--- config.mk ---
export PLATFORM = ihp-sg13g2
export DESIGN_NAME = pipe_hazard_ctrl_flat
export DESIGN_NICKNAME = d
export VERILOG_FILES = /design/src/rtl/pipe_hazard_ctrl_if.sv /design/src/rtl/pipe_hazard_ctrl.sv /design/src/flat_wrapper.sv
export SDC_FILE = /design/constraint.sdc
export NUM_CORES = 1
export LEC_CHECK = 0
export BUFFER_PORTS_ARGS = -buffer_cell sg13g2_buf_1
export CELL_PAD_IN_SITES_DETAIL_PLACEMENT = 1
export CELL_PAD_IN_SITES_GLOBAL_PLACEMENT = 2
export CORE_MARGIN = 18
export CORE_UTILIZATION = 30
export CTS_BUF_LIST = sg13g2_buf_8
export CTS_CLUSTER_SIZE = 4
export DETAILED_ROUTE_END_ITERATION = 8
export GPL_TIMING_DRIVEN = 0
export PLACE_DENSITY = 0.87
export SLEW_MARGIN = 30
export SYNTH_ARGS = -nofsm -noshare
export SYNTH_HDL_FRONTEND = slang
export SYNTH_SLANG_ARGS = --single-unit
--- constraint.sdc ---
create_clock -name clk -period 3.2 [get_ports clk]
set_input_delay 0.16 -clock clk [delete_from_list [all_inputs] [get_ports clk]]
set_output_delay 0.16 -clock clk [all_outputs]
set_load 0.02 [all_outputs]
--- src/rtl/pipe_hazard_ctrl_if.sv ---
// Purpose: bundles the hazard controller's stall/exception inputs and pipeline control outputs.
// Latency: none, wires only.
// Backpressure: the stall requests are the backpressure; master = pipeline, slave = controller.
interface pipe_hazard_ctrl_if;
  // pipeline -> controller
  logic        stall_if_req;
  logic        stall_id_req;
  logic        stall_ex_req;
  logic        stall_mem_req;
  logic [31:0] except_type;
  logic [31:0] cp0_epc;
  // controller -> pipeline
  logic        en_pc;
  logic        en_if_id;
  logic        en_id_ex;
  logic        en_ex_mem;
  logic        en_mem_wb;
  logic [3:0]  bubble;
  logic        flush;
  logic        new_pc_valid;
  logic [31:0] new_pc;
  logic        watchdog_err;

  modport master (
    output stall_if_req, stall_id_req, stall_ex_req, stall_mem_req, except_type, cp0_epc,
    input  en_pc, en_if_id, en_id_ex, en_ex_mem, en_mem_wb, bubble, flush,
           new_pc_valid, new_pc, watchdog_err
  );

  modport slave (
    input  stall_if_req, stall_id_req, stall_ex_req, stall_mem_req, except_type, cp0_epc,
    output en_pc, en_if_id, en_id_ex, en_ex_mem, en_mem_wb, bubble, flush,
           new_pc_valid, new_pc, watchdog_err
  );
endinterface

--- src/rtl/pipe_hazard_ctrl.sv ---
// Purpose: stall/flush sequencer for the 5-stage pipeline; RUN -> FLUSH -> REDIRECT on exception.
// Latency: stall enables/bubbles are combinational (0 cycles); exception redirect >= 2 cycles.
// Backpressure: oldest stalling stage freezes itself and everything younger; FLUSH waits for idle fetch.
// Optional: define PIPE_STALL_WATCHDOG_EN for the sticky stall-timeout flag (WDT_LIMIT cycles).
module pipe_hazard_ctrl #(
  parameter logic [31:0] EXC_VECTOR = 32'hBFC0_0380,
  parameter logic [31:0] ERET_CODE  = 32'h0000_000E
`ifdef PIPE_STALL_WATCHDOG_EN
  ,
  parameter int unsigned WDT_LIMIT  = 1024
`endif
) (
  input  logic               clk,
  input  logic               rst,  // asynchronous, active-low
  pipe_hazard_ctrl_if.slave  hz
);

  typedef enum logic [1:0] {
    ST_RUN      = 2'd0,
    ST_FLUSH    = 2'd1,
    ST_REDIRECT = 2'd2
  } state_t;

  state_t      state_q, state_d;
  logic [31:0] new_pc_q, new_pc_d;
  logic        exc;
  logic [4:0]  en;   // bit i = register i (PC=0 .. MEM/WB=4)
  logic [3:0]  bub;  // bit k = NOP into register k+1

  assign exc = (hz.except_type != 32'd0);

  // Next state and redirect-target capture; the target is latched only on the RUN exception cycle.
  always_comb begin
    state_d  = state_q;
    new_pc_d = new_pc_q;
    case (state_q)
      ST_RUN: begin
        if (exc) begin
          state_d  = ST_FLUSH;
          new_pc_d = (hz.except_type == ERET_CODE) ? hz.cp0_epc : EXC_VECTOR;
        end
      end
      // Never redirect while a fetch is still in flight.
      ST_FLUSH:    if (!hz.stall_if_req) state_d = ST_REDIRECT;
      ST_REDIRECT: state_d = ST_RUN;
      default:     state_d = ST_RUN;
    endcase
  end

  // State and target registers; reset discards any pending redirect.
  always_ff @(posedge clk or negedge rst) begin
    if (!rst) begin
      state_q  <= ST_RUN;
      new_pc_q <= 32'd0;
    end else begin
      state_q  <= state_d;
      new_pc_q <= new_pc_d;
    end
  end

  // Enable/bubble decode: oldest stalling stage k holds registers 0..k and bubbles register k+1.
  // An exception looks like a MEM stall so the excepting instruction leaves as a NOP in MEM/WB.
  always_comb begin
    en  = 5'b00000;
    bub = 4'b0000;
    if (rst) begin
      case (state_q)
        ST_RUN: begin
          if (exc || hz.stall_mem_req) begin
            en  = 5'b10000;
            bub = 4'b1000;
          end else if (hz.stall_ex_req) begin
            en  = 5'b11000;
            bub = 4'b0100;
          end else if (hz.stall_id_req) begin
            en  = 5'b11100;
            bub = 4'b0010;
          end else if (hz.stall_if_req) begin
            en  = 5'b11110;
            bub = 4'b0001;
          end else begin
            en  = 5'b11111;
          end
        end
        ST_REDIRECT: en = 5'b00001;
        default:     en = 5'b00000;
      endcase
    end
  end

  assign hz.en_pc        = en[0];
  assign hz.en_if_id     = en[1];
  assign hz.en_id_ex     = en[2];
  assign hz.en_ex_mem    = en[3];
  assign hz.en_mem_wb    = en[4];
  assign hz.bubble       = bub;
  assign hz.flush        = (state_q == ST_FLUSH);
  assign hz.new_pc_valid = (state_q == ST_REDIRECT);
  assign hz.new_pc       = new_pc_q;

`ifdef PIPE_STALL_WATCHDOG_EN
  localparam logic [15:0] WDT_LIM16 = 16'(WDT_LIMIT);

  logic [15:0] wdt_cnt_q, wdt_cnt_d;
  logic        wdt_err_q, wdt_err_d;
  logic        any_stall;

  assign any_stall = hz.stall_if_req | hz.stall_id_req | hz.stall_ex_req | hz.stall_mem_req;

  // Consecutive-stall counter: clears on a clean cycle or outside RUN, saturates at the limit.
  always_comb begin
    wdt_cnt_d = wdt_cnt_q;
    wdt_err_d = wdt_err_q;
    if ((state_q != ST_RUN) || !any_stall) begin
      wdt_cnt_d = 16'd0;
    end else if (wdt_cnt_q < WDT_LIM16) begin
      wdt_cnt_d = wdt_cnt_q + 16'd1;
    end
    if (wdt_cnt_d == WDT_LIM16) wdt_err_d = 1'b1;
  end

  // Watchdog registers; the error flag is sticky until reset.
  always_ff @(posedge clk or negedge rst) begin
    if (!rst) begin
      wdt_cnt_q <= 16'd0;
      wdt_err_q <= 1'b0;
    end else begin
      wdt_cnt_q <= wdt_cnt_d;
      wdt_err_q <= wdt_err_d;
    end
  end

  assign hz.watchdog_err = wdt_err_q;
`else
  assign hz.watchdog_err = 1'b0;
`endif

endmodule
--- src/flat_wrapper.sv ---
// flat-port wrapper written by rule: the top's interface ports become plain ports
module pipe_hazard_ctrl_flat 
#(
  parameter logic [31:0] EXC_VECTOR = 32'hBFC0_0380,
  parameter logic [31:0] ERET_CODE  = 32'h0000_000E

)
  (clk, rst, hz_stall_if_req, hz_stall_id_req, hz_stall_ex_req, hz_stall_mem_req, hz_except_type, hz_cp0_epc, hz_en_pc, hz_en_if_id, hz_en_id_ex, hz_en_ex_mem, hz_en_mem_wb, hz_bubble, hz_flush, hz_new_pc_valid, hz_new_pc, hz_watchdog_err);
  pipe_hazard_ctrl_if hz_i ();
  input  logic clk;
  input  logic rst;
  input wire logic [$bits(hz_i.stall_if_req)-1:0] hz_stall_if_req;
  input wire logic [$bits(hz_i.stall_id_req)-1:0] hz_stall_id_req;
  input wire logic [$bits(hz_i.stall_ex_req)-1:0] hz_stall_ex_req;
  input wire logic [$bits(hz_i.stall_mem_req)-1:0] hz_stall_mem_req;
  input wire logic [$bits(hz_i.except_type)-1:0] hz_except_type;
  input wire logic [$bits(hz_i.cp0_epc)-1:0] hz_cp0_epc;
  output wire logic [$bits(hz_i.en_pc)-1:0] hz_en_pc;
  output wire logic [$bits(hz_i.en_if_id)-1:0] hz_en_if_id;
  output wire logic [$bits(hz_i.en_id_ex)-1:0] hz_en_id_ex;
  output wire logic [$bits(hz_i.en_ex_mem)-1:0] hz_en_ex_mem;
  output wire logic [$bits(hz_i.en_mem_wb)-1:0] hz_en_mem_wb;
  output wire logic [$bits(hz_i.bubble)-1:0] hz_bubble;
  output wire logic [$bits(hz_i.flush)-1:0] hz_flush;
  output wire logic [$bits(hz_i.new_pc_valid)-1:0] hz_new_pc_valid;
  output wire logic [$bits(hz_i.new_pc)-1:0] hz_new_pc;
  output wire logic [$bits(hz_i.watchdog_err)-1:0] hz_watchdog_err;
  assign hz_i.stall_if_req = hz_stall_if_req;
  assign hz_i.stall_id_req = hz_stall_id_req;
  assign hz_i.stall_ex_req = hz_stall_ex_req;
  assign hz_i.stall_mem_req = hz_stall_mem_req;
  assign hz_i.except_type = hz_except_type;
  assign hz_i.cp0_epc = hz_cp0_epc;
  assign hz_en_pc = hz_i.en_pc;
  assign hz_en_if_id = hz_i.en_if_id;
  assign hz_en_id_ex = hz_i.en_id_ex;
  assign hz_en_ex_mem = hz_i.en_ex_mem;
  assign hz_en_mem_wb = hz_i.en_mem_wb;
  assign hz_bubble = hz_i.bubble;
  assign hz_flush = hz_i.flush;
  assign hz_new_pc_valid = hz_i.new_pc_valid;
  assign hz_new_pc = hz_i.new_pc;
  assign hz_watchdog_err = hz_i.watchdog_err;
  pipe_hazard_ctrl #(.EXC_VECTOR(EXC_VECTOR), .ERET_CODE(ERET_CODE)) u_core (.clk(clk), .rst(rst), .hz(hz_i));
endmodule
==> impl_results.md, run 1 <==
- Total number of yosys warnings: 1
- Top Ports: 114
- Switch share: 22.24%
- Max-Cap Viols: 0
- Clk pin slew, worst setup/hold paths: 0.03 ns
- Via count: 2,125
- Metal2 usage: 18.72%
- Hold crit path type: in2reg
- GPL Wtd Cong: 0.5939
- GRT Util Overall: 7.362%
- Mapped Avg Cell Area: 15.42 um2
- Hold Path Origin: hz_stall_if_req
- Pins over their fanout limit: 0
- Detailed-route wire length: 10,910 um
- Post-CTS Setup Inserts: 0
- Cell with the most instances after synthesis: nand4_1
- GRT Metal4 Usage: 0%
- Cts hold-fix bufs: 0
- Max Slew Vio Count: 0
- Core footprint: 11,380 um2
- Clock power frac: 31.7%
- Pwr dens: 225.6 nW/um2
- Cell repeated most along the worst path: buf_1
- Max Buffers Root-to-Sink: 2
- Initial drt markers: 130
- Buf/Inv on CP: 4
- DR vias/cell: 5.592
- Root Driver: buf_8
- RSZ-0062 raised after global routing: no
- Final hold vios: 0
- Status: finished clean
- Element type at the critical path end: primary output
- Fraction of layout cells with a size suffix above 1: 5.000%
- Routed wire per std cell: 28.72 um
- Ant diodes: 0
- Largest net degree at the start of global routing: 9
- Sequential Power Share: 53.7%
- Cell-internal power: 0.0008322 W
- Comb power frac: 14.7%
- Clock Latency Late Sink: 0.17 ns
- Register bit total from synthesis: 34
- TNS Setup: 0 ns
- Post-synthesis sequential area ratio: 47.59%
- First-pass GRT wire length: 17,160 um
- PostCTS Resize Cnt: 0
- Crit Path Category: in2out
- Syn Inst Count: 227
- Fmax achieved: 0.6085 GHz
- Synth top area cells: dfrbpq_1 48%, nand4_1 13%, nand3_1 5.4%
- Peak fanout along the critical path: 8
- Slew headroom: 85.44%
- Pre-Repair DR Iteration Count: 4
- Placed inst area: 4502 um2
- Clk_skew: 0.001728 ns
- Design area: 4746 um2
- Crit-path cells: buf_1 > nor4_1 > and4_1 > buf_8 > buf_1 > nand4_1 > nor4_1 > buf_1
- Tapcell Cnt: 0
- Worst-margin pin slew: 0.3650 ns
- Netlist Area Pre-Place: 3500 um2
- Clock sink count: 34
- Vias in the first global route: 2,422
- Post-synth top area share: 47.59%
- Clock buffer count from CTS: 9
- Port buffer count: 112
- Largest stage delay on the critical path: 0.31 ns
- Worst hold path stage count: 2
- Crit Reg-Reg Endpoint: u_core.hz.new_pc[28]
- Initial Utilization: 30.76%
- Startpoint Class: input pin
- CTS tree: done
- Setup Viol. Count Final: 0
- CP max-delay cell: nand4_1
- Initial antenna violation count: 0
- Global route hottest layer: Metal2
- DIE HEIGHT: 144.0 um
- Max IR drop VDD: 0.005013 V
- Syn_nets: 297
- Metal3 Use GR: 11.61%
- Die Area: 20,740 um2
- Drc violations: 0
- WP data arrival: 1.48 ns
- FILL cells: 860
- Number of library cell types mapped by synthesis: 24
- Critical path's top delay family: simple AND/OR/NAND/NOR gates
- # rows: 28
- P&R area growth vs syn: 35.61%
- Yosys top cell by area: dfrbpq_1
- Die W: 144.0 um
- R2r startpoint: u_core.state_q[1]
- Worst Hold Endpoint: u_core.state_q[1]
- Reg2Reg Setup Slack: 1.88 ns
- Max H-tree Level: 3
- Antenna Violating Nets Remaining: 0
- Primary FF master, synth: dfrbpq_1
- HPWL after DPL: 9167 um
- Final min period: 1.644 ns
- # nets final: 446
- Synth cell count leaders: 42 x nand4_1, 34 x dfrbpq_1, 26 x nor2_1
- Fin crit share: 51.36%
- Pleak: 397.2 nW
- Grt ovf: 0
- CP required: 3.04 ns
- Switching power: 0.0002381 W
- R2R depth: 7
==> layout make-up <==
cell class	count	area (um2)	area share, %
multi-input combinational	155	1560	32.87
clock buffer	9	212.3	4.472
buffer	22	185.1	3.899
sequential	34	1666	35.09
clock inverter	6	32.66	0.6881
tie	1	7.258	0.1529
inverter	15	81.65	1.720
timing repair buffer	138	1002	21.10
==> flip-flops by register name, indices dropped and copies added (netlist names) <==
register          flops
u_core.hz.new_pc     32
u_core.state_q        2
==> cells in the final DEF (no fill, tap or decap) <==
cell      count
buf_1       157
nand4_1      42
dfrbpq_1     34
nor2_1       26
nand2_1      23
nand3_1      21
inv_1        21
a221oi_1     12
buf_8        10
nor4_2        5
nor4_1        5
and2_1        4
nor3_1        4
nor2b_1       4
and4_1        3
nor2_2        1
buf_4         1
o21ai_1       1
or2_1         1
a21o_1        1
and3_2        1
buf_2         1
or3_1         1
tielo         1
==> logic make-up (layout without fill, tap and decap cells) <==
group / count (synthesis) / after routing / synth area share [%]
AO/OA/AOI/OAI: 14 / 14 / 5.599
buffers and inverters: 37 / 190 / 7.621
flip-flops: 34 / 34 / 47.59
other: 1 / 1 / 0.2074
AND/OR/NAND/NOR: 141 / 141 / 38.98
==> worst register-to-register path, stage delays in order (launching register included) <==
cell      delay (ns)
dfrbpq_1        0.20
nor2_2          0.14
and4_1          0.18
buf_1           0.09
and3_2          0.17
buf_2           0.09
buf_1           0.17
a221oi_1        0.14
==> per-stage QoR <==
stage | cells | hold WS, ns | total power, W | setup WS (ns) | utilization, %
2_1_floorplan | 227 | 0.2128 | 0.0006564 | 1.896 | -
3_3_place_gp | 339 | 0.2983 | 0.0007264 | 1.243 | 37.90
3_5_place_dp | 365 | 0.3107 | 0.0007395 | 1.520 | 39.56
4_1_cts | 380 | 0.1522 | 0.001082 | 1.515 | 41.71
5_1_grt | 380 | 0.1535 | 0.001125 | 1.355 | 41.71
6_report | 380 | 0.1573 | 0.001071 | 1.557 | 41.71
==> power groups by stage <==
| stage | clock [W] | combinational, W | sequential, W |
|---|---|---|---|
| 6_report | 0.000339 | 0.000157 | 0.000575 |
| 5_1_grt | 0.000372 | 0.000178 | 0.000576 |
| 4_1_cts | 0.000346 | 0.000161 | 0.000575 |
| 3_5_place_dp | 0 | 0.000160 | 0.000579 |
| 3_3_place_gp | 0 | 0.000147 | 0.000579 |
| 2_1_floorplan | 0 | 0.0000785 | 0.000578 |
==> metal layers <==
metal | wire [um] | vias to the layer above
Metal4 | 45 | 0
Metal3 | 4916 | 16
Metal2 | 5952 | 950
Metal1 | - | 1159
Metal5 | 0 | -
==> worst max path at each step <==
stage,startpoint,to,slack (ns),cells past startpoint
2_1_floorplan,hz_except_type[12],hz_bubble[0],1.90,5
3_3_place_gp,rst,hz_bubble[0],1.24,5
3_5_place_dp,hz_except_type[20],hz_bubble[0],1.52,8
4_1_cts,hz_except_type[20],hz_bubble[0],1.52,8
5_1_grt,hz_except_type[10],hz_bubble[0],1.35,8
6_report,hz_except_type[20],hz_bubble[0],1.56,8
(Power assumes the default switching activity.)
==> inputs of run 2 (changes only) <==
- CORE_UTILIZATION: 30 -> 28
- PLACE_DENSITY: 0.87 -> 0.82
- clock period: 3.2 -> 1.6 ns (I/O delays scaled with it)
==> run 2 against run 1 <==
Net effect: utilization shrank 2.7 points; via count grew 4.6%; sequential share of layout area shrank 0.11 points; count of clock-buffer cells in the layout is the same; hold slack lost 0.091 ns; combinational power grew 100%; power grew 100%; die area grew 5.3%; critical path depth is the same; largest cell class unchanged; sequential cell count is the same; highest routed layer unchanged; clock skew grew 0.00064 ns.
==> impl_results.md, run 2 (synthesis gave the netlist of run 1 again) <==
- Clock buffer count from CTS: 9
- Pleak: 445.7 nW
- P&R area growth vs syn: 36.03%
- Max Slew Vio Count: 0
- R2R depth: 7
- DR top layer: Metal4
- Pre-Repair DR Iteration Count: 4
- DR vias/cell: 5.835
- HPWL after DPL: 9475 um
- Design area: 4761 um2
- Cts hold-fix bufs: 0
- Initial Utilization: 28.67%
- Crit Path Category: in2out
- Largest net degree at the start of global routing: 9
- Max-Cap Viols: 0
- CP required: 1.52 ns
- Max IR drop VDD: 0.004134 V
- Core Util, Final: 39.00%
- Fmax achieved: 0.7330 GHz
- Worst-margin pin slew: 0.3019 ns
- Fraction of layout cells with a size suffix above 1: 5.249%
- Peak fanout along the critical path: 8
- GRT Util Overall: 7.362%
- Clock Latency Late Sink: 0.17 ns
- Final min period: 1.364 ns
- Initial drt markers: 129
- Final hold vios: 0
- PostCTS Resize Cnt: 0
- Initial antenna violation count: 0
- RSZ-0062 raised after global routing: no
- Final total power: 0.002152 W
- Worst hold path stage count: 2
- Element type at the critical path end: primary output
- DIE HEIGHT: 147.8 um
- Root Driver: buf_8
- Fin crit share: 85.26%
- Detailed-route wire length: 11,500 um
- Core footprint: 12,210 um2
- Grt ovf: 0
- Hold crit path type: in2reg
- WP data arrival: 1.28 ns
- Max H-tree Level: 3
- Die Area: 21,850 um2
- Setup WS post-layout: 0.2358 ns
- Slew headroom: 87.96%
- Ant diodes: 0
- Die W: 147.8 um
- CTS tree: done
- Status: finished clean
- Routed Metal2 length: 6365 um
- Vias in the first global route: 2,445
- WL Metal4: 224 um
- Pins over their fanout limit: 0
- FILL cells: 938
- # rows: 29
- Pwr dens: 451.9 nW/um2
- First-pass GRT wire length: 17,580 um
- Clk_skew: 0.002364 ns
- Via count: 2,223
- # nets final: 447
- Clock sink count: 34
- TNS Setup: 0 ns
- Routed wire per std cell: 30.19 um
- Routed wl Metal3: 4913 um
- Most frequent cells in the layout: 157 x buf_1, 42 x nand4_1, 34 x dfrbpq_1, 26 x nor2_1, 23 x nand2_1
- Antenna Violating Nets Remaining: 0
- Most common cell after layout, fill and taps aside: buf_1
- Setup Viol. Count Final: 0
- Port buffer count: 112
- Post-Place Worst Slack: 0.05999 ns
- GPL Wtd Cong: 0.5972
- Max reg flops: 32
- Tapcell Cnt: 0
- Clk pin slew, worst setup/hold paths: 0.03 ns
- Startpoint Class: input pin
- Placed inst area: 4502 um2
- Drc violations: 0
- Post-CTS Setup Inserts: 0
- Top Ports: 114
- Max Buffers Root-to-Sink: 2
run 2: per-layer routing:
metal   vias to the layer above  GRT usage (%)
Metal1                     1162              -
Metal2                     1039          19.81
Metal3                       22          10.74
Metal4                        0              0
Metal5                        -              0
run 2: worst paths after layout:
| check | from | end | slack, ns |
|---|---|---|---|
| max in group asynchronous | rst | u_core.hz.new_pc[9] | 0.73 |
| min in group asynchronous | rst | u_core.hz.new_pc[20] | 0.30 |
| min reg2reg | u_core.hz.new_pc[11] | u_core.hz.new_pc[11] | 0.32 |
| max reg2reg | u_core.state_q[1] | u_core.hz.new_pc[26] | 0.27 |
| max | rst | hz_bubble[0] | 0.24 |
| min | hz_stall_if_req | u_core.state_q[1] | 0.07 |
run 2: area by class of cell:
class / count / area, um2 / share of cell area, %
clock buffer: 9 / 212.3 / 4.459
timing repair buffer: 139 / 1016 / 21.34
clock inverter: 6 / 32.66 / 0.6860
multi-input combinational: 155 / 1560 / 32.77
buffer: 22 / 185.1 / 3.887
sequential: 34 / 1666 / 34.98
tie: 1 / 7.258 / 0.1524
inverter: 15 / 81.65 / 1.715
run 2: worst max-delay path: stages:
cell     delay (ns)
buf_1          0.06
buf_1          0.18
buf_1          0.26
and2_1         0.16
nand4_1        0.12
buf_4          0.12
nor4_1         0.14
buf_1          0.16
run 2: power by group:
group	internal, W	switching, W
clock	0.000424	0.000260
sequential	0.00113	0.0000153
combinational	0.000107	0.000211
total	0.00166	0.000487
run 2: metrics by stage:
step / instances / hold WS, ns
after CTS: 380 / 0.05631
after global routing: 381 / 0.06492
after floorplan: 227 / 0.1328
final: 381 / 0.06653
after detailed placement: 365 / 0.2447
after global placement: 339 / 0.2480
==> inputs of run 3 (changes only) <==
- CELL_PAD_IN_SITES_GLOBAL_PLACEMENT: 2 -> 1
- CORE_UTILIZATION: 28 -> 35
- PLACE_DENSITY: 0.82 -> 0.81
==> run 3 against run 2 <==
Net effect: first-iteration DRC count is 24% higher; global-route usage is 1.1 points higher; sequential power hardly changed; utilization is 9.6 points higher; register-to-register slack worse by 0.02 ns; fmax is 5.0% lower; clock skew is 0.00096 ns higher; cell area is 0.30% lower; non-clock buffer count is 1 lower; combinational power hardly changed; largest power group unchanged; highest routed layer unchanged.
==> impl_results.md, run 3 (synthesis gave the netlist of run 1 again) <==
- Largest net degree at the start of global routing: 9
- Status: finished clean
- WHS: 0.07028 ns
- Slew headroom: 87.75%
- Fraction of layout cells with a size suffix above 1: 5.000%
- Fin crit share: 89.77%
- Cell-internal power: 0.001664 W
- Initial Utilization: 35.84%
- Pins over their fanout limit: 0
- Tapcell Cnt: 0
- Final hold vios: 0
- Initial drt markers: 160
- GRT Util Overall: 8.455%
- Initial antenna violation count: 0
- Max Buffers Root-to-Sink: 2
- DR vias/cell: 5.850
- Max-Cap Viols: 0
- Comb power frac: 14.7%
- RSZ-0062 raised after global routing: no
- Top Ports: 114
- Worst-margin pin slew: 0.3072 ns
- Startpoint Class: input pin
- Routed wire per std cell: 29.12 um
- WP data arrival: 1.36 ns
- HPWL after DPL: 9245 um
- Cts hold-fix bufs: 0
- # rows: 26
- Max Slew Vio Count: 0
- Sequential Power Share: 53.4%
- Fmax achieved: 0.6962 GHz
- Detailed-route wire length: 11,060 um
- Design area: 4746 um2
- Routed wl Metal3: 4455 um
- # nets final: 446
- Peak fanout along the critical path: 8
- Placed inst area: 4502 um2
- Most frequent cells in the layout: 157 x buf_1, 42 x nand4_1, 34 x dfrbpq_1, 26 x nor2_1, 23 x nand2_1
- Clock sink count: 34
- Element type at the critical path end: primary output
- Routed Metal2 length: 6395 um
- Pwr dens: 453.6 nW/um2
- Clk_skew: 0.003320 ns
- Clock buffer count from CTS: 9
- Max IR drop VDD: 0.005185 V
- Setup Viol. Count Final: 0
- Ant diodes: 0
- Max H-tree Level: 3
- Root Driver: buf_8
- Final min period: 1.436 ns
- Port buffer count: 112
- Clock Latency Late Sink: 0.17 ns
- PostCTS Resize Cnt: 0
- Clk pin slew, worst setup/hold paths: 0.03 ns
- Via count: 2,223
- Switch share: 22.67%
- GPL Wtd Cong: 0.5794
- WL Metal4: 213 um
- Drc violations: 0
- CTS tree: done
- Switching power: 0.0004881 W
- Pleak: 293.5 nW
- Grt ovf: 0
- Crit Path Category: in2out
- Die W: 136 um
- Most common cell after layout, fill and taps aside: buf_1
- Antenna Violating Nets Remaining: 0
- First-pass GRT wire length: 16,650 um
- Clock power frac: 31.9%
- DIE HEIGHT: 136 um
- Core footprint: 9765 um2
- Pre-Repair DR Iteration Count: 4
- Die Area: 18,500 um2
- Hold crit path type: in2reg
- Core Util, Final: 48.61%
- Vias in the first global route: 2,381
- CP required: 1.52 ns
- Max reg flops: 32
- P&R area growth vs syn: 35.61%
- Post-CTS Setup Inserts: 0
run 3: cell types whose count changed in the layout (fill, tap and decap cells not counted):
| cell | delta |
|---|---|
| buf_4 | -1 |
run 3: layout make-up:
cell class	instances	area, um2
fill	753	5019
sequential	34	1666
multi-input combinational	155	1560
timing repair buffer	138	1002
clock buffer	9	212.3
buffer	22	185.1
inverter	15	81.65
clock inverter	6	32.66
tie	1	7.258
run 3: worst paths after layout:
path / start / endpoint / slack, ns / cells after the start
setup / recovery: hz_except_type[30] / hz_bubble[0] / 0.16 / 8
hold / removal: hz_stall_if_req / u_core.state_q[1] / 0.07 / 2
setup reg to reg: u_core.state_q[1] / u_core.hz.new_pc[9] / 0.25 / 7
hold reg to reg: u_core.hz.new_pc[30] / u_core.hz.new_pc[30] / 0.31 / 2
max in group asynchronous: rst / u_core.hz.new_pc[23] / 0.71 / 4
min in group asynchronous: rst / u_core.hz.new_pc[1] / 0.29 / 2
run 3: layer usage:
metal	vias to the layer above	global-route usage [%]	share of wire, %
Metal1	1162	-	-
Metal4	0	0	1.9
Metal5	-	0	0
Metal3	32	12.23	40
Metal2	1029	22.85	58
run 3: critical path, cell delays in order:
cell	delay, ns
buf_1	0.06
nor4_2	0.13
and4_1	0.19
buf_4	0.10
buf_1	0.14
nand4_1	0.30
nor4_1	0.18
buf_1	0.17
run 3: stage by stage:
step,TNS [ns],std cells,worst slack [ns],power [W]
final,0,380,0.1636,0.002153
after detailed placement,0,365,0.1436,0.001480
after global placement,-0.9457,339,-0.1947,0.001445
after global routing,0,380,0.04894,0.002264
after floorplan,0,227,0.4536,0.001313
after CTS,0,380,0.1420,0.002172
run 3: power groups by stage:
| stage | sequential, W | combinational [W] | clock [W] |
|---|---|---|---|
| 5_1_grt | 0.00115 | 0.000350 | 0.000762 |
| 4_1_cts | 0.00115 | 0.000321 | 0.000700 |
| 6_report | 0.00115 | 0.000316 | 0.000686 |
| 3_5_place_dp | 0.00116 | 0.000319 | 0 |
| 2_1_floorplan | 0.00116 | 0.000157 | 0 |
| 3_3_place_gp | 0.00116 | 0.000285 | 0 |
